===== config.mk =====
export PLATFORM = ihp-sg13g2
export DESIGN_NAME = score_nibble_sched
export DESIGN_NICKNAME = d
export VERILOG_FILES = /design/src/rtl/score_nibble_sched_pkg.sv /design/src/rtl/score_nibble_sched_adder8.sv /design/src/rtl/score_nibble_sched.sv
export SDC_FILE = /design/constraint.sdc
export NUM_CORES = 1
export LEC_CHECK = 0
export ABC_AREA = 0
export BUFFER_PORTS_ARGS = -buffer_cell sg13g2_buf_2
export CAP_MARGIN = 10
export CORE_ASPECT_RATIO = 1.25
export CORE_UTILIZATION = 63
export CTS_CLUSTER_SIZE = 4
export DETAILED_ROUTE_END_ITERATION = 16
export PLACE_DENSITY = 0.95
export SLEW_MARGIN = 5
export SYNTH_ARGS = -nofsm -noshare
export SYNTH_HDL_FRONTEND = slang
export SYNTH_SLANG_ARGS = --single-unit

===== constraint.sdc =====
create_clock -name clk -period 2.3 [get_ports clk]
set_input_delay 0.23 -clock clk [delete_from_list [all_inputs] [get_ports clk]]
set_output_delay 0.23 -clock clk [all_outputs]
set_load 0.1 [all_outputs]

===== src/rtl/score_nibble_sched_pkg.sv =====
// Shared types and constants for the nibble-serial score sequencer.
package score_nibble_sched_pkg;

    typedef enum logic {
        StIdle,
        StRun
    } state_e;

    localparam logic REQ_ADD = 1'b0;
    localparam logic REQ_SUB = 1'b1;

    // Nibble index width; kept at least 1 bit so a single-nibble score still has an index.
    function automatic int unsigned nib_w(input int unsigned nib);
        return (nib > 1) ? $clog2(nib) : 1;
    endfunction

endpackage


===== src/rtl/score_nibble_sched_adder8.sv =====
// 4-bit ripple-carry adder (legacy name adder8), time-shared across score nibbles.
module adder8 (
    input  logic [3:0] a,
    input  logic [3:0] b,
    input  logic       cin,
    output logic [3:0] s,
    output logic       ovfl,
    output logic       cout
);

    logic [4:0] c;

    always_comb begin
        c    = '0;
        s    = '0;
        c[0] = cin;
        for (int i = 0; i < 4; i++) begin
            s[i]   = a[i] ^ b[i] ^ c[i];
            c[i+1] = (a[i] & b[i]) | (a[i] & c[i]) | (b[i] & c[i]);
        end
        cout = c[4];
        ovfl = c[4] ^ c[3];
    end

endmodule


===== src/rtl/score_nibble_sched.sv =====
// Two-requester score updater: add (req0) / subtract (req1) one nibble per cycle
// through a single shared 4-bit adder, with unsigned saturation on commit.
module score_nibble_sched
    import score_nibble_sched_pkg::*;
#(
    parameter int unsigned WIDTH = 16,
    parameter int unsigned OPW   = 8
) (
    input  logic             clk,
    input  logic             reset,
    input  logic             clr,
    input  logic             req0,
    input  logic [OPW-1:0]   val0,
    input  logic             req1,
    input  logic [OPW-1:0]   val1,
    output logic             ack0,
    output logic             ack1,
    output logic             busy,
    output logic [WIDTH-1:0] score,
    output logic             sat
);

    localparam int unsigned NIB   = WIDTH / 4;
    localparam int unsigned NIB_W = nib_w(NIB);
    localparam logic [NIB_W-1:0] LAST_NIB = NIB_W'(NIB - 1);

    state_e             state;
    logic [NIB_W-1:0]   nib_idx;
    logic               carry;
    logic               clr_pend;
    logic               last_grant;
    logic               sub;
    logic [WIDTH-1:0]   opnd;
    logic [WIDTH-1:0]   res;

    logic [NIB_W+1:0]   shamt;
    logic [3:0]         a_nib;
    logic [3:0]         b_nib;
    logic [3:0]         sum;
    logic               cout;
    logic               unused_ovfl;
    logic [WIDTH-1:0]   res_next;
    logic               elig0;
    logic               elig1;
    logic               gnt;

    always_comb begin
        shamt    = {nib_idx, 2'b00};
        a_nib    = 4'(score >> shamt);
        b_nib    = 4'(opnd >> shamt) ^ {4{sub}};
        res_next = res | (WIDTH'(sum) << shamt);
        // A request is masked on the edge its ack is still visible, so a held req is not re-granted.
        elig0    = req0 & ~ack0;
        elig1    = req1 & ~ack1;
        gnt      = (elig0 & elig1) ? ~last_grant : elig1;
    end

    adder8 u_adder (
        .a    (a_nib),
        .b    (b_nib),
        .cin  (carry),
        .s    (sum),
        .ovfl (unused_ovfl),
        .cout (cout)
    );

    always_ff @(posedge clk or posedge reset) begin
        if (reset) begin
            state      <= StIdle;
            nib_idx    <= '0;
            carry      <= 1'b0;
            clr_pend   <= 1'b0;
            last_grant <= 1'b1;
            sub        <= REQ_ADD;
            opnd       <= '0;
            res        <= '0;
            score      <= '0;
            sat        <= 1'b0;
            busy       <= 1'b0;
            ack0       <= 1'b0;
            ack1       <= 1'b0;
        end else begin
            ack0 <= 1'b0;
            ack1 <= 1'b0;
            case (state)
                StIdle: begin
                    if (clr || clr_pend) begin
                        score    <= '0;
                        sat      <= 1'b0;
                        clr_pend <= 1'b0;
                    end else if (elig0 || elig1) begin
                        opnd       <= WIDTH'(gnt ? val1 : val0);
                        sub        <= (gnt == REQ_SUB);
                        last_grant <= gnt;
                        carry      <= (gnt == REQ_SUB);
                        nib_idx    <= '0;
                        res        <= '0;
                        busy       <= 1'b1;
                        state      <= StRun;
                    end
                end
                StRun: begin
                    if (clr) begin
                        clr_pend <= 1'b1;
                    end
                    res     <= res_next;
                    carry   <= cout;
                    nib_idx <= nib_idx + 1'b1;
                    if (nib_idx == LAST_NIB) begin
                        // Add carry-out means overflow; subtract without carry-out means borrow.
                        if (!sub && cout) begin
                            score <= '1;
                            sat   <= 1'b1;
                        end else if (sub && !cout) begin
                            score <= '0;
                            sat   <= 1'b1;
                        end else begin
                            score <= res_next;
                        end
                        ack0    <= ~sub;
                        ack1    <= sub;
                        busy    <= 1'b0;
                        nib_idx <= '0;
                        state   <= StIdle;
                    end
                end
                default: state <= StIdle;
            endcase
        end
    end

endmodule


===== ihp-sg13g2_excerpts/config.mk =====
# Excerpt of ihp-sg13g2/config.mk
# A value set with ?= is a default, which the design's own settings replace.
export DONT_USE_CELLS += \
sg13g2_lgcp_1 \
sg13g2_sighold \
sg13g2_slgcp_1 \
sg13g2_dfrbp_2
export CORE_MARGIN ?= 17.5
export PLACE_DENSITY ?= 0.65
export MIN_ROUTING_LAYER    ?= Metal2
export MAX_ROUTING_LAYER    ?= Metal5

===== ihp-sg13g2_excerpts/tech.lef =====
# Excerpt of ihp-sg13g2/lef/sg13g2_tech.lef
LAYER Metal2
  TYPE ROUTING ;
  DIRECTION VERTICAL ;
  PITCH 0.48 ;
  WIDTH 0.20 ;
END Metal2
LAYER Metal3
  TYPE ROUTING ;
  DIRECTION HORIZONTAL ;
  PITCH 0.42 ;
  WIDTH 0.20 ;
END Metal3
LAYER Metal4
  TYPE ROUTING ;
  DIRECTION VERTICAL ;
  PITCH 0.48 ;
  WIDTH 0.20 ;
END Metal4
LAYER Metal5
  TYPE ROUTING ;
  DIRECTION HORIZONTAL ;
  PITCH 0.42 ;
  WIDTH 0.20 ;
END Metal5
# Excerpt of ihp-sg13g2/lef/sg13g2_stdcell.lef
SITE CoreSite
  CLASS CORE ;
  SIZE 0.48 BY 3.78 ;
END CoreSite

===== ihp-sg13g2_excerpts/setRC.tcl =====
# Excerpt of ihp-sg13g2/setRC.tcl
# kohm/um and pF/um, for estimates until the routed wires are extracted.
set_layer_rc -layer Metal2 -resistance 2.53519E-03 -capacitance 1.69121E-04
set_layer_rc -layer Metal3 -resistance 1.54329E-03 -capacitance 1.82832E-04
set_layer_rc -layer Metal4 -resistance 6.31424E-04 -capacitance 1.66454E-04
set_layer_rc -layer Metal5 -resistance 6.84051E-04 -capacitance 8.57431E-05
set_wire_rc -signal -resistance 2.07259E-03 -capacitance 1.73072E-04
set_wire_rc -clock -resistance 2.48603E-03 -capacitance 1.44812E-04

===== ihp-sg13g2_excerpts/cells.lib =====
/* Excerpt of the cell library that the flow read, with its values unchanged. It holds, for a
   selection of cell families, the type with the most instances after synthesis (run 1). Some cells
   of the worst setup path after layout (run 1) are included. Some of that path's arcs have their
   delay table, in full. Where several tables fit an arc's edges, the slowest sets its delay; tables
   that set no delay on this path are left out. Further tables are examples, with their first few
   index points only. Everything else is left out. */
/* ihp-sg13g2/lib/sg13g2_stdcell_typ_1p20V_25C.lib */
library (sg13g2_stdcell_typ_1p20V_25C) {
  delay_model : table_lookup;
  capacitive_load_unit (1,pf);
  leakage_power_unit : "1pW";
  time_unit : "1ns";
  voltage_unit : "1V";
  nom_temperature : 25;
  nom_voltage : 1.2;
  operating_conditions (sg13g2_stdcell_typ_1p20V_25C) {
    process : 1;
    temperature : 25;
    voltage : 1.2;
  }
  lu_table_template (TIMING_DELAY_7x7ds1) {
    variable_1 : input_net_transition;
    variable_2 : total_output_net_capacitance;
  }
  power_lut_template (passive_POWER_7x1ds1) {
    variable_1 : input_transition_time;
  }
  cell (sg13g2_a21oi_1) {
    area : 9.072;
    cell_leakage_power : 114.477;
    pin (Y) {
      direction : "output";
      function : "!((A1*A2)+B1)";
    }
    pin (A1) {
      direction : "input";
      capacitance : 0.00301392;
    }
    pin (A2) {
      direction : "input";
      capacitance : 0.00304949;
    }
    pin (B1) {
      direction : "input";
      capacitance : 0.00287829;
    }
  }
  cell (sg13g2_dfrbpq_1) {
    area : 48.9888;
    cell_leakage_power : 510.516;
    pin (Q) {
      direction : "output";
      function : "IQ";
    }
    pin (CLK) {
      direction : "input";
      capacitance : 0.00276968;
      internal_power () {
        rise_power (passive_POWER_7x1ds1) {
          index_1 ("0.0186, 0.0966");
          values ( \
            "0.0110468, 0.0106605" \
          );
        }
      }
    }
    pin (D) {
      direction : "input";
      capacitance : 0.00141962;
    }
    pin (RESET_B) {
      direction : "input";
      capacitance : 0.00508666;
    }
    ff (IQ,IQN) {
      clear : "RESET_B'";
      clocked_on : "CLK";
      next_state : "D";
    }
  }
  cell (sg13g2_mux4_1) {
    area : 38.1024;
    pin (X) {
      direction : "output";
      function : "(A0*(!S0*!S1))+(A1*(S0*!S1))+(A2*(!S0*S1))+(A3*(S0*S1))";
      timing () {
        related_pin : "S0";
        timing_sense : positive_unate;
        timing_type : combinational;
        when : "(!A2 * A3 * S1)";
        cell_rise (TIMING_DELAY_7x7ds1) {
          index_1 ("0.0186, 0.0966, 0.174, 0.3294, 0.6408, 1.263, 2.5074");
          index_2 ("0.001, 0.0234, 0.039, 0.0648, 0.108, 0.18, 0.3");
          values ( \
            "0.120473, 0.201212, 0.245938, 0.31833, 0.438591, 0.638412, 0.971346", \
            "0.158619, 0.239544, 0.284612, 0.357111, 0.477384, 0.677227, 1.01079", \
            "0.187564, 0.270084, 0.315357, 0.387927, 0.508186, 0.708321, 1.04138", \
            "0.230923, 0.317411, 0.362997, 0.435976, 0.556406, 0.756398, 1.08933", \
            "0.294302, 0.388551, 0.435374, 0.508506, 0.629241, 0.828878, 1.16201", \
            "0.379656, 0.490892, 0.539744, 0.613962, 0.734719, 0.93428, 1.26718", \
            "0.489721, 0.62756, 0.683652, 0.761491, 0.883191, 1.08307, 1.41562" \
          );
        }
      }
    }
    pin (A0) {
      direction : "input";
      capacitance : 0.0027824;
    }
    pin (A1) {
      direction : "input";
      capacitance : 0.00275974;
    }
    pin (A2) {
      direction : "input";
      capacitance : 0.00278105;
    }
    pin (A3) {
      direction : "input";
      capacitance : 0.00284281;
    }
    pin (S0) {
      direction : "input";
      capacitance : 0.00824878;
    }
    pin (S1) {
      direction : "input";
      capacitance : 0.00501805;
    }
  }
  cell (sg13g2_nand2_1) {
    area : 7.2576;
    cell_leakage_power : 81.2456;
    pin (Y) {
      direction : "output";
      function : "!(A*B)";
    }
    pin (A) {
      direction : "input";
      capacitance : 0.00288593;
    }
    pin (B) {
      direction : "input";
      capacitance : 0.00297812;
    }
  }
  cell (sg13g2_nand4_1) {
    area : 10.8864;
    pin (Y) {
      direction : "output";
      function : "!(A*B*C*D)";
      timing () {
        related_pin : "C";
        timing_sense : negative_unate;
        timing_type : combinational;
        cell_fall (TIMING_DELAY_7x7ds1) {
          index_1 ("0.0186, 0.0966, 0.174, 0.3294, 0.6408, 1.263, 2.5074");
          index_2 ("0.001, 0.0234, 0.039, 0.0648, 0.108, 0.18, 0.3");
          values ( \
            "0.0791897, 0.257114, 0.379621, 0.581898, 0.920276, 1.48483, 2.42468", \
            "0.10484, 0.287102, 0.410026, 0.612881, 0.951772, 1.51633, 2.45636", \
            "0.122763, 0.31317, 0.436788, 0.639716, 0.978718, 1.5433, 2.48382", \
            "0.149237, 0.359991, 0.487556, 0.692292, 1.03187, 1.59691, 2.53813", \
            "0.184844, 0.43981, 0.57861, 0.793643, 1.13878, 1.70466, 2.64554", \
            "0.231357, 0.56474, 0.728882, 0.968928, 1.3381, 1.91894, 2.86522", \
            "0.305536, 0.750595, 0.96008, 1.24848, 1.67121, 2.30329, 3.28792" \
          );
        }
      }
    }
    pin (A) {
      direction : "input";
      capacitance : 0.00287103;
    }
    pin (B) {
      direction : "input";
      capacitance : 0.00301034;
    }
    pin (C) {
      direction : "input";
      capacitance : 0.00302907;
    }
    pin (D) {
      direction : "input";
      capacitance : 0.00299934;
    }
  }
  cell (sg13g2_nor2_1) {
    area : 7.2576;
    cell_leakage_power : 82.9235;
    pin (Y) {
      direction : "output";
      function : "!(A+B)";
    }
    pin (A) {
      direction : "input";
      capacitance : 0.00304068;
    }
    pin (B) {
      direction : "input";
      capacitance : 0.00291906;
    }
  }
  cell (sg13g2_o21ai_1) {
    area : 9.072;
    cell_leakage_power : 126.64;
    pin (Y) {
      direction : "output";
      function : "!((A1+A2)*B1)";
    }
    pin (A1) {
      direction : "input";
      capacitance : 0.00337155;
    }
    pin (A2) {
      direction : "input";
      capacitance : 0.0033406;
    }
    pin (B1) {
      direction : "input";
      capacitance : 0.00320963;
    }
  }
}

# ---- Yosys cells after proc, flatten, opt, wreduce, memory -nomap -nowiden
# Cells that the tools add are included.
dict set report word_totals {
  n_memories 0
  output_inout_bits 20
  latch_bits 0
  romBits 0
  mem_bits_rw 0
  reg_bits 59
  wordCells 111
}
dict set report classes {
  multipliers 0
  div 0
  bitwise_logic 39
  eq_ne 7
  reduce_logical 12
  add_sub_neg 1
  n_lt_le_gt_ge 0
  muxes 36
  shift 3
}
# op n
set ops {}
lappend ops {{two-way mux 16 bit} 6}
lappend ops {{one-hot mux 16 bit (2 select lines)} 2}
lappend ops {{right shift 16 x 4 -> 4 bit} 2}
lappend ops {{two-way mux 1 bit} 18}
lappend ops {{OR 16 bit} 1}
lappend ops {{left shift 4 x 4 -> 16 bit} 1}
lappend ops {{bitwise AND 1 bit} 15}
lappend ops {{one-hot mux 1 bit (2 select lines)} 5}
lappend ops {{AND reduction 3 bit} 3}
lappend ops {{two-way mux 8 bit} 1}
lappend ops {{!= test 2 bit (second input constant)} 4}
lappend ops {{OR 1 bit} 8}
lappend ops {{XOR 1 bit} 8}
lappend ops {{two-way mux 2 bit} 3}
lappend ops {{inverter 1 bit} 6}
lappend ops {{AND reduction 2 bit} 3}
lappend ops {{one-hot mux 2 bit (2 select lines)} 1}
lappend ops {{XOR 4 bit} 1}
lappend ops {{!= test 3 x 1 -> 1 bit (second input constant)} 1}
lappend ops {{adder 2 x 1 -> 2 bit (second input constant)} 1}
lappend ops {{== test 2 bit (second input constant)} 1}
lappend ops {{logical AND 1 bit} 2}
lappend ops {{logical NOT 1 bit} 2}
lappend ops {{logical OR 1 bit} 2}
lappend ops {{!= test 2 x 1 -> 1 bit (second input constant)} 1}

# ---- Longest topological paths before layout
# Gate-level depths: netlist (run 1).
dict set report depth {
  depth_word 20
  mapped_depth 10
  depth_no_buf 7
}

# ---- Cells and area by module
# Synthesis (run 1) repeated with hierarchy kept, for this count alone.
dict set report hier_totals {
  cells_unflattened 253
  hier_area_um2 4739.2
}
# mod area_per_inst_um2 instances cells_each
set modules_own_cells {}
lappend modules_own_cells {score_nibble_sched 4456.1 1 228}
lappend modules_own_cells {adder8 283.0 1 25}

# ---- Least setup slack after synthesis (run 1)
# Ideal clock, no wire load.
dict set report synth_timing {
  path_type {flip-flop to flip-flop}
  from {register score[8]}
  to {register score[2]}
  setup_slack_ns 0.618
  period_less_slack_ns 1.682
  setup_ns 0.129
  path_buffers 1
  stages_incl_launch_ff 9
  t_required_ns 2.171
  arrival_ns 1.553
  cell_sequence {dfrbpq_1 -> mux4_1 -> nand2_1 -> nand3_1 -> nand4_1 -> buf_4 -> a21oi_2 -> a221oi_1 -> o21ai_1}
}
dict set report synth_between {
  elab_chain_cells 19
  word_cells_on_any_way 27
  classes_between {2 x shift; 4 x mux; 18 x bitwise; 3 x reduce/logical}
}
# item line
set synth_lines {}
lappend synth_lines {{start: declaration} score_nibble_sched.sv:19} ;# output logic [WIDTH-1:0] score,
lappend synth_lines {{start signal: assignment} score_nibble_sched.sv:118} ;# score <= res_next;
lappend synth_lines {{right shift 16 x 4 -> 4 bit (*)} score_nibble_sched.sv:49} ;# a_nib = 4'(score >> shamt);
lappend synth_lines {{bitwise AND 1 bit} score_nibble_sched_adder8.sv:19} ;# c[i+1] = (a[i] & b[i]) | (a[i] & c[i]) | (b[i] & c[i]);
lappend synth_lines {{OR 1 bit (*) (2 in series)} score_nibble_sched_adder8.sv:19}
lappend synth_lines {{bitwise AND 1 bit} score_nibble_sched_adder8.sv:19}
lappend synth_lines {{OR 1 bit} score_nibble_sched_adder8.sv:19}
lappend synth_lines {{OR 1 bit (*)} score_nibble_sched_adder8.sv:19}
lappend synth_lines {{bitwise AND 1 bit} score_nibble_sched_adder8.sv:19}
lappend synth_lines {{OR 1 bit (2 in series)} score_nibble_sched_adder8.sv:19}
lappend synth_lines {{bitwise AND 1 bit} score_nibble_sched_adder8.sv:19}
lappend synth_lines {{OR 1 bit (2 in series)} score_nibble_sched_adder8.sv:19}
lappend synth_lines {{logical NOT 1 bit} score_nibble_sched.sv:114} ;# end else if (sub && !cout) begin
lappend synth_lines {{logical AND 1 bit} score_nibble_sched.sv:114}
lappend synth_lines {{two-way mux 16 bit} score_nibble_sched.sv:114}
lappend synth_lines {{two-way mux 16 bit (*)} score_nibble_sched.sv:111} ;# if (!sub && cout) begin
lappend synth_lines {{two-way mux 16 bit (*)} score_nibble_sched.sv:109} ;# if (nib_idx == LAST_NIB) begin
lappend synth_lines {{one-hot mux 16 bit (2 select lines) (*)} score_nibble_sched.sv:85} ;# case (state)
# Every way passes the cells marked *; elsewhere a longest branch is shown, timed or not. The select of a mux whose other input is x is not followed.
# A chain may end at the register's enable or synchronous reset.

# ---- Final worst setup path (run 1)
dict set report layout_timing {
  from {register nib_idx[0]}
  to {register score[6]}
}
dict set report layout_between {
  elab_chain_cells 20
  word_cells_on_any_way 37
  classes_between {2 x eq/ne; 3 x shift; 4 x mux; 24 x bitwise; 4 x reduce/logical}
}
# item line
set layout_lines {}
lappend layout_lines {{start: declaration} score_nibble_sched.sv:28} ;# logic [NIB_W-1:0] nib_idx;
lappend layout_lines {{start signal: assignment} score_nibble_sched.sv:108} ;# nib_idx <= nib_idx + 1'b1;
lappend layout_lines {{right shift 16 x 4 -> 4 bit} score_nibble_sched.sv:50} ;# b_nib = 4'(opnd >> shamt) ^ {4{sub}};
lappend layout_lines {{XOR 4 bit} score_nibble_sched.sv:50}
lappend layout_lines {{bitwise AND 1 bit} score_nibble_sched_adder8.sv:19}
lappend layout_lines {{OR 1 bit (2 in series)} score_nibble_sched_adder8.sv:19}
lappend layout_lines {{bitwise AND 1 bit} score_nibble_sched_adder8.sv:19}
lappend layout_lines {{OR 1 bit (2 in series)} score_nibble_sched_adder8.sv:19}
lappend layout_lines {{bitwise AND 1 bit} score_nibble_sched_adder8.sv:19}
lappend layout_lines {{OR 1 bit (2 in series)} score_nibble_sched_adder8.sv:19}
lappend layout_lines {{bitwise AND 1 bit} score_nibble_sched_adder8.sv:19}
lappend layout_lines {{OR 1 bit (2 in series)} score_nibble_sched_adder8.sv:19}
lappend layout_lines {{logical NOT 1 bit} score_nibble_sched.sv:114}
lappend layout_lines {{logical AND 1 bit} score_nibble_sched.sv:114}
lappend layout_lines {{two-way mux 16 bit} score_nibble_sched.sv:114}
lappend layout_lines {{two-way mux 16 bit} score_nibble_sched.sv:111}
lappend layout_lines {{two-way mux 16 bit} score_nibble_sched.sv:109}
lappend layout_lines {{one-hot mux 16 bit (2 select lines)} score_nibble_sched.sv:85}
# Parallel ways exist; a longest one is shown, timed or not. The select of a mux whose other input is x is not followed.

# ---- Cells and area after synthesis (run 1), for the excerpt's cell types
# cell_type n total_area_um2
set synth_cell_usage {}
lappend synth_cell_usage {dfrbpq_1 51 2498.4}
lappend synth_cell_usage {a21oi_1 43 390.1}
lappend synth_cell_usage {o21ai_1 31 281.2}
lappend synth_cell_usage {nand2_1 25 181.4}
lappend synth_cell_usage {nor2_1 25 181.4}
lappend synth_cell_usage {mux4_1 4 152.4}
lappend synth_cell_usage {nand4_1 3 32.7}
lappend synth_cell_usage {{other types (26)} 132 1596.6}
lappend synth_cell_usage {total 314 5314.3}

# ---- Worst setup path after layout (run 1), arc by arc
# With extracted wires. A load is pins plus wire; the timer also models wire resistance, so a delay can differ from the table's value at that load.
dict set report layout_launch {
  path_type {flip-flop to flip-flop}
  launch_clk_at_ns 0.2290
}
# cell_type pins edges input_wire_delay_ns in_slew_ns fanout load_cap_pF arc_delay_ns
set layout_arcs {}
lappend layout_arcs {dfrbpq_1 {CLK to Q} {rise to rise} 0.0000 0.0496 8 0.0728 0.3730}
lappend layout_arcs {buf_1 {A to X} {rise to rise} 0.0022 0.2980 8 0.0375 0.2352}
lappend layout_arcs {mux4_1 {S0 to X} {rise to rise} 0.0006 0.1590 4 0.0219 0.2583}
lappend layout_arcs {inv_1 {A to Y} {rise to fall} 0.0002 0.1094 2 0.0102 0.0752}
lappend layout_arcs {a21oi_2 {B1 to Y} {fall to rise} 0.0001 0.0537 5 0.0221 0.1167}
lappend layout_arcs {nor2_1 {B to Y} {rise to fall} 0.0002 0.1216 5 0.0218 0.1248}
lappend layout_arcs {nand3_1 {C to Y} {fall to rise} 0.0001 0.0988 1 0.0049 0.0760}
lappend layout_arcs {nand4_1 {C to Y} {rise to fall} 0.0000 0.0539 5 0.0243 0.2778}
lappend layout_arcs {buf_1 {A to X} {fall to fall} 0.0002 0.2954 7 0.0289 0.1999}
lappend layout_arcs {o21ai_1 {A1 to Y} {fall to rise} 0.0003 0.0980 1 0.0030 0.1102}
dict set report layout_path_end {
  arrival_ns 2.0800
  t_required_ns 2.3958
  setup_slack_ns 0.3158
}

==> flow_summary.yaml, run 1 <==
run_status:
  status: "finished clean"
synthesis:
  synth_top_cell_by_area: "dfrbpq_1"
  synth_nets: 335
  syn_inst: 314
  synth_top_area_share_pct: 47.0
  syn_area_per_cell_um2: 16.9
  synth_area_leaders: "dfrbpq_1, mux2_1, a21oi_1"
  synthDistinctLibCells: 33
  ys_ff_latch: 51
  syn_area_um2: 5310
  ys_seq_area_share_pct: 47.0
  ys_warn_count: 1
die:
  die-area_um2: 16100
  taps: 0
  die_w_um: 117
  row_count: 26
  coreArea_um2: 8020
  pin_count: 41
  start_util_pct: 66.3
  die_h_um: 138
power:
  share_seq_of_total_power_pct: 46.4
  switching_share_pct: 38.1
  power.total_mw: 4.02
  combPwrFrac_pct: 45.4
  p_per_area_nw_per_um2: 686
  power.switching_mw: 1.53
  peakVddDrop_v: 0.0120
  clockPowerShare_pct: 8.2
  p_int_mw: 2.49
  p_leak_nw: 172
sta:
  slew_headroom_pct: 86.6
  hold_ws_ps: 232
  min_period_ps: 1980
  finalCritPeriodShare_pct: 86.3
  setup_viol: 0
  tns_ps: 0
  tightest_slew_ps: 336
  drv_slew: 0
  hold_viol: 0
  fin_skew_ps: 6.47
  rsz0062_at_grt: "false"
  drv_fanout: 0
  fmax_mhz: 504
critical_path:
  critical-path-max-stage-delay_ps: 370
  cp_cell_sequence: "buf_1, mux4_1, inv_1, a21oi_2, nor2_1, nand3_1, nand4_1, buf_1, o21ai_1"
  worst_setup_path_start_kind: "flop"
  cp_common_cell: "buf_1"
  cp_max_fo: 8
  critPathCaptureType: "flop"
  slowest_stage: "dfrbpq_1"
  crit_required_ps: 2400
  crit_family: "buffers and inverters"
  path_buf_inv: 3
  crit_type: "flop to flop"
  critPathArrivalTime_ps: 2080
cts:
  ctsHoldBuffers: 0
  clock_latency_ps: 230
  cts_setup_buffers: 0
  h-tree-depth: 3
  cts_sinks: 51
  cts_made_buffers: 9
  cts_buffer_depth: 2
  tritoncts: "built"
  cts-root-buf: "buf_4"
  path_clk_slew_ps: 50
  cts-resized-gates: 0
global_route:
  grt_pass1_vias: 2598
  grtUsageTotal_pct: 8.72
  grt_overflow: 0
  grt_pass1_wl_mm: 16.0
  grt_max_degree: 9
  antenna_found_initial: 0
placement:
  dpl.hpwl_mm: 7.92
  port_buffers: 40
  gp_congestion: 0.505
finish:
  diodes: 0
  drive_gt1_share_pct: 15.3
  fillers: 355
  fin_nets: 397
  area_growth_syn_to_layout_pct: 10.2
hold_path:
  hold_class: "primary input to flop"
drt:
  routed.top_layer: "Metal5"
  drt_iter0_drc: 208
  dr_wl_metal3_mm: 3.85
  antenna_left: 0
  remaining_drc_errors: 0
  wl_per_cell_um: 25.7
  wl_metal2_mm: 5.12
  wirelength_mm: 9.75
  vias: 2609
  dr.pass1.iters: 4
  viasPerCell: 6.88
  wl_metal4_um: 751
job:
  cap_violations: 0
## metal layers
layer,global-route usage [%],vias to the layer above
Metal4,0.436,2
Metal5,0,-
Metal1,-,1318
Metal3,12.3,109
Metal2,23.6,1180
## through the flow
step | cells | worst slack [ps] | util (%) | cell area, um^2
final | 379 | 316 | 73.1 | 5860
after global routing | 379 | 148 | 73.1 | 5860
after CTS | 379 | 357 | 73.1 | 5860
after detailed placement | 365 | 382 | 71.1 | 5700
after global placement | 365 | 467 | 71.1 | 5700
after floorplan | 314 | 618 | - | 5310
## path summary, 6_finish.rpt
check	start	end	slack (ps)	cells past startpoint
min in group asynchronous	reset	res[10]	290	2
max	nib_idx[0]	score[6]	320	9
min reg2reg	res[1]	res[1]	310	2
min	clr	clr_pend	230	3
max in group asynchronous	reset	state	1510	4
max reg2reg	nib_idx[0]	score[6]	320	9
## state kept, by name, indices dropped and copies added (netlist names)
signal / cells
sub: 1
clr_pend: 1
opnd: 8
busy: 1
res: 16
ack0: 1
nib_idx: 2
ack1: 1
carry: 1
score: 16
sat: 1
state: 1
last_grant: 1
## cells in the final DEF, fill, tap and decap left out, drive strengths merged, types with 5 or more instances in the layout
master	n
nand3	14
nand2	25
mux2	25
o21ai	31
nor2b	5
nor3	7
nor4	6
inv	16
a21o	6
nor2	25
a21oi	46
dfrbpq	51
buf	80
a221oi	14
## synth_stat cells
cell type  count
inv_1         10
nand2_1       25
a21oi_1       43
a21o_1         6
and4_1         3
inv_2          1
mux4_1         4
o21ai_1       31
nor4_1         6
buf_2          5
xor2_1         1
nor2_1        25
and2_1         3
a221oi_1      14
buf_8          2
nor2b_1        5
a21oi_2        3
nand2b_1       3
xnor2_1        1
and3_1         3
or3_1          1
a22oi_1        2
nand4_1        3
and4_2         1
nand3_1       14
mux2_1        22
dfrbpq_1      51
or2_1          3
mux2_2         3
nor3_1         6
buf_1         11
buf_4          2
nor3_2         1
## power groups by stage
stage	Sequential [mW]	Clock (mW)	Combinational (mW)
final	1.86	0.331	1.82
after global placement	1.87	0	1.75
after floorplan	2.12	0	1.22
after detailed placement	1.89	0	1.80
after CTS	1.86	0.343	1.81
after global routing	1.90	0.373	1.99
## layout make-up
cell class | instances | area, um^2 | share of cell area [%]
flip-flops and latches | 51 | 2500 | 42.6
multi-input cells | 232 | 2550 | 43.6
clock inverters | 5 | 27.2 | 0.465
repair buffers | 71 | 588 | 10.0
inverters | 11 | 61.7 | 1.05
clock buffers | 9 | 131 | 2.23
## cell families (layout without fill, tap and decap cells)
kind of cell	after synthesis	after routing	synth area share, %
DFF	51	51	47.0
AOI/OAI and AO/OA	99	99	19.1
muxes	29	29	11.5
buffers and inverters	31	96	4.95
xor gates and xnor gates	2	2	0.546
and+or+nand+nor	102	102	16.9
## worst register-to-register path, stage delays in order, from the launching register on
cell and delay [ps]:
dfrbpq_1 370, buf_1 240, mux4_1 260, inv_1 80, a21oi_2 120, nor2_1 120
nand3_1 80, nand4_1 280, buf_1 200, o21ai_1 110
No activity file was read; power rests on OpenSTA's default activity.
==> inputs of run 2 (changes only) <==
--- a/config.mk
+++ b/config.mk
@@ -9,10 +9,10 @@
 export BUFFER_PORTS_ARGS = -buffer_cell sg13g2_buf_2
 export CAP_MARGIN = 10
 export CORE_ASPECT_RATIO = 1.25
-export CORE_UTILIZATION = 63
+export CORE_UTILIZATION = 60
 export CTS_CLUSTER_SIZE = 4
 export DETAILED_ROUTE_END_ITERATION = 16
-export PLACE_DENSITY = 0.95
+export PLACE_DENSITY = 0.92
 export SLEW_MARGIN = 5
 export SYNTH_ARGS = -nofsm -noshare
 export SYNTH_HDL_FRONTEND = slang
==> run 2 against run 1 <==
  * Combinational power barely moved
  * Total power is 0.62% higher
  * Flip-flop and latch count stayed put
  * Clock skew increased by 1.0 ps
  * First-iteration DRC count up 5.8%
  * Hold slack got worse by 7.2 ps
  * Critical path depth decreased by 1
==> flow_summary.yaml, run 2 (synthesis results as in run 1) <==
placement:
  dpl.hpwl_mm: 7.81
  port_buffers: 40
  dpl.cell_count: 362
  gp_congestion: 0.507
  preCtsSetupSlack_ps: 352
critical_path:
  worst_setup_path_start_kind: "flop"
  slowest_stage: "dfrbpq_1"
  regToRegStartpoint: "nib_idx[0]"
  reg2reg_depth: 8
  critical-path-max-stage-delay_ps: 370
  path_buf_inv: 1
  cp_max_fo: 8
  critPathArrivalTime_ps: 2080
  cp_cell_sequence: "mux2_2, a21o_1, nand3_1, nand4_1, nand3_1, nand4_1, buf_1, o21ai_1"
  crit_type: "flop to flop"
  critPathCaptureType: "flop"
  crit_required_ps: 2390
  r2r_setup_slack_ps: 320
  rr_endpoint: "score[5]"
  crit_family: "simple AND/OR/NAND/NOR gates"
hold_path:
  worstHoldStart: "clr"
  hold_end: "clr_pend"
  worst_hold_path.num_cells: 3
  hold_class: "primary input to flop"
sta:
  tightest_slew_ps: 387
  fmax_mhz: 505
  setup_viol: 0
  min_period_ps: 1980
  fin_skew_ps: 7.50
  slew_headroom_pct: 84.6
  rsz0062_at_grt: "false"
  drv_fanout: 0
  fin_ws_ps: 319
  tns_ps: 0
  hold_ws_ps: 225
  finalCritPeriodShare_pct: 86.1
  drv_slew: 0
  hold_viol: 0
finish:
  mostFrequentLayoutCells: "dfrbpq_1, a21oi_1, buf_2"
  reg_top3: "res (16), score (16), opnd (8)"
  finalNonFillerCells: 376
  layout_commonest_cell: "dfrbpq_1"
  fillers: 403
  drive_gt1_share_pct: 16.0
  diodes: 0
  area_growth_syn_to_layout_pct: 9.90
  fin_nets: 394
cts:
  tritoncts: "built"
  cts_made_buffers: 9
  cts-root-buf: "buf_4"
  path_clk_slew_ps: 50
  h-tree-depth: 3
  cts_buffer_depth: 2
  cts_setup_buffers: 0
  clock_latency_ps: 230
  cts-resized-gates: 0
  cts_sinks: 51
  ctsHoldBuffers: 0
drt:
  antenna_left: 0
  vias: 2641
  wirelength_mm: 9.97
  dr.pass1.iters: 4
  remaining_drc_errors: 0
  drt_iter0_drc: 220
  viasPerCell: 7.02
  wl_per_cell_um: 26.5
global_route:
  grt_pass1_vias: 2497
  grt_max_degree: 9
  grtUsageTotal_pct: 8.38
  grt_overflow: 0
  grt_pass1_wl_mm: 15.8
  antenna_found_initial: 0
die:
  die_h_um: 140
  row_count: 27
  taps: 0
  die_w_um: 119
  pin_count: 41
  coreArea_um2: 8520
  die-area_um2: 16700
  start_util_pct: 62.3
power:
  peakVddDrop_v: 0.00881
  p_leak_nw: 200
  p_int_mw: 2.49
  switching_share_pct: 38.5
  combPwrFrac_pct: 45.6
  power.switching_mw: 1.56
  p_per_area_nw_per_um2: 692
  share_seq_of_total_power_pct: 46.0
  clockPowerShare_pct: 8.4
job:
  cap_violations: 0
run_status:
  status: "finished clean"
==> run 2: final cells by class <==
class | instances | area, um^2 | share of cell area (%)
multi-input combinational | 232 | 2550 | 43.7
timing repair buffer | 68 | 570 | 9.75
inverter | 11 | 61.7 | 1.06
clock buffer | 9 | 131 | 2.24
clock inverter | 5 | 27.2 | 0.466
sequential | 51 | 2500 | 42.8
==> run 2: worst register-to-register path, stage delays in order, from the launching register on <==
cell	delay [ps]
dfrbpq_1	370
mux2_2	270
a21o_1	140
nand3_1	110
nand4_1	300
nand3_1	100
nand4_1	230
buf_1	200
o21ai_1	130
==> run 2: routing by layer <==
layer	routed length (um)	track usage (%)	part of all wire [%]
Metal2	5130	22.3	51
Metal3	4000	12.0	40
Metal5	10	0	0.10
Metal4	821	0.506	8.2
==> run 2: per-stage QoR <==
stage                     util [%]  total power, mW  instance area, um^2
after floorplan                  -             3.33                 5310
after detailed placement      66.7             3.69                 5680
after global placement        66.7             3.63                 5680
after CTS                     68.5             4.03                 5840
final                         68.5             4.04                 5840
after global routing          68.5             4.26                 5840
==> run 2: worst max-delay path by stage <==
stage | start | to | depth (start not counted)
floorplan | score[8] | score[2] | 8
CTS | nib_idx[0] | score[5] | 8
global route | nib_idx[0] | score[2] | 8
detailed placement | nib_idx[0] | score[5] | 8
finish | nib_idx[0] | score[5] | 8
global placement | nib_idx[0] | score[14] | 8
==> run 2: power groups by stage <==
stage	combinational [mW]	sequential, mW	clock, mW
2_1_floorplan	1.22	2.12	0
3_3_place_gp	1.76	1.87	0
3_5_place_dp	1.81	1.88	0
4_1_cts	1.82	1.86	0.349
5_1_grt	1.99	1.89	0.378
6_report	1.85	1.86	0.339
==> inputs of run 3 (changes only) <==
--- a/config.mk
+++ b/config.mk
@@ -8,7 +8,7 @@
 export ABC_AREA = 0
 export BUFFER_PORTS_ARGS = -buffer_cell sg13g2_buf_2
 export CAP_MARGIN = 10
-export CORE_ASPECT_RATIO = 1.25
+export CORE_ASPECT_RATIO = 0.9
 export CORE_UTILIZATION = 60
 export CTS_CLUSTER_SIZE = 4
 export DETAILED_ROUTE_END_ITERATION = 16
==> run 3 against run 2 <==
  * Clock power about the same
  * Cell area up 0.28%
  * Total power increased by 0.85%
  * Global-route usage is 0.30 points higher
  * Final cell count is 0.53% higher
  * Register-to-register slack lost 190 ps
  * Non-clock buffer count rose by 2
  * First-iteration DRC count increased by 51%
  * Setup slack got worse by 190 ps
  * Combinational power is essentially flat
  * Critical path depth up 1
  * Sequential share of layout area is 0.12 points lower
  * Critical path type unchanged
==> flow_summary.yaml, run 3 (synthesis results as in run 1) <==
run_status:
  status: "finished clean"
cts:
  cts-root-buf: "buf_4"
  cts_buffer_depth: 2
  cts-resized-gates: 0
  h-tree-depth: 3
  ctsHoldBuffers: 0
  clock_latency_ps: 230
  tritoncts: "built"
  cts_setup_buffers: 0
  cts_made_buffers: 9
  path_clk_slew_ps: 50
  cts_sinks: 51
power:
  power.total_mw: 4.08
  combPwrFrac_pct: 45.9
  share_seq_of_total_power_pct: 45.7
  power.switching_mw: 1.59
  switching_share_pct: 38.9
  p_int_mw: 2.49
  p_leak_nw: 206
  peakVddDrop_v: 0.00498
  p_per_area_nw_per_um2: 696
  clockPowerShare_pct: 8.4
sta:
  fmax_mhz: 461
  fin_ws_ps: 129
  tightest_slew_ps: 386
  drv_slew: 0
  finalCritPeriodShare_pct: 94.4
  hold_ws_ps: 232
  rsz0062_at_grt: "false"
  slew_headroom_pct: 84.6
  fin_skew_ps: 6.21
  tns_ps: 0
  drv_fanout: 0
  hold_viol: 0
  setup_viol: 0
  min_period_ps: 2170
finish:
  fillers: 396
  drive_gt1_share_pct: 16.1
  fin_nets: 396
  mostFrequentLayoutCells: "dfrbpq_1, a21oi_1, buf_2"
  area_growth_syn_to_layout_pct: 10.2
  reg_top3: "res (16), score (16), opnd (8)"
  diodes: 0
  fin_area_um2: 5860
  post-route-util_pct: 68.1
  layout_commonest_cell: "dfrbpq_1"
  finalNonFillerCells: 378
drt:
  remaining_drc_errors: 0
  wirelength_mm: 10.4
  antenna_left: 0
  wl_per_cell_um: 27.5
  viasPerCell: 7.09
  dr.pass1.iters: 5
  drt_iter0_drc: 332
  vias: 2679
global_route:
  grt_max_degree: 9
  grt_overflow: 0
  grt_pass1_vias: 2588
  antenna_found_initial: 0
  grt_pass1_wl_mm: 16.5
  grtUsageTotal_pct: 8.68
critical_path:
  cp_max_fo: 8
  worst_setup_path_start_kind: "flop"
  crit_type: "flop to flop"
  critPathCaptureType: "flop"
  critPathArrivalTime_ps: 2270
  crit_required_ps: 2400
placement:
  gp_congestion: 0.498
  port_buffers: 40
  post_dp_cell_area_um2: 5700
  preCtsSetupSlack_ps: 182
  dpl.cell_count: 364
  dpl.hpwl_mm: 8.28
die:
  die_h_um: 124
  start_util_pct: 61.8
  die-area_um2: 16700
  pin_count: 41
  taps: 0
  coreArea_um2: 8600
  row_count: 23
  die_w_um: 134
job:
  cap_violations: 0
hold_path:
  hold_class: "primary input to flop"
## run 3: changes by cell type in the layout (fill, tap and decap cells not counted)
cell	previous run	this run
buf_1	26	27
buf_2	42	43
## run 3: worst max-delay path, stage by stage (launching register included)
cell      delay [ps]
dfrbpq_1         340
buf_2            180
mux2_2           210
a21o_1           130
nand3_1          110
nand4_1          320
nand3_1          100
nand4_1          340
buf_2            200
o21ai_1          100
## run 3: worst paths after layout
kind / start / end / slack [ps] / depth (start not counted)
setup / recovery: nib_idx[0] / score[10] / 130 / 9
hold / removal: clr / clr_pend / 230 / 3
setup reg to reg: nib_idx[0] / score[10] / 130 / 9
hold reg to reg: score[3] / score[3] / 300 / 2
max in group asynchronous: reset / score[8] / 1340 / 5
min in group asynchronous: reset / res[15] / 330 / 2
## run 3: layer usage
layer	wire (um)	share of wire, %	global-route usage [%]	up-vias
Metal1	-	-	-	1317
Metal2	5510	53	23.3	1195
Metal3	4120	40	12.4	158
Metal4	737	7.1	0.193	9
Metal5	44	0.42	0	-
## run 3: power groups by stage
stage | combinational [mW] | clock, mW | sequential, mW
finish | 1.87 | 0.342 | 1.86
global route | 2.02 | 0.382 | 1.90
CTS | 1.84 | 0.350 | 1.86
detailed placement | 1.83 | 0 | 1.88
global placement | 1.77 | 0 | 1.87
floorplan | 1.22 | 0 | 2.12
## run 3: area by class of cell
class                   instances  area (um^2)  area share (%)
clock buffers                   9          131            2.23
clock inverters                 5         27.2           0.465
inverters                      11         61.7            1.05
multi-input cells             232         2550            43.6
flip-flops and latches         51         2500            42.7
repair buffers                 70          586            10.0
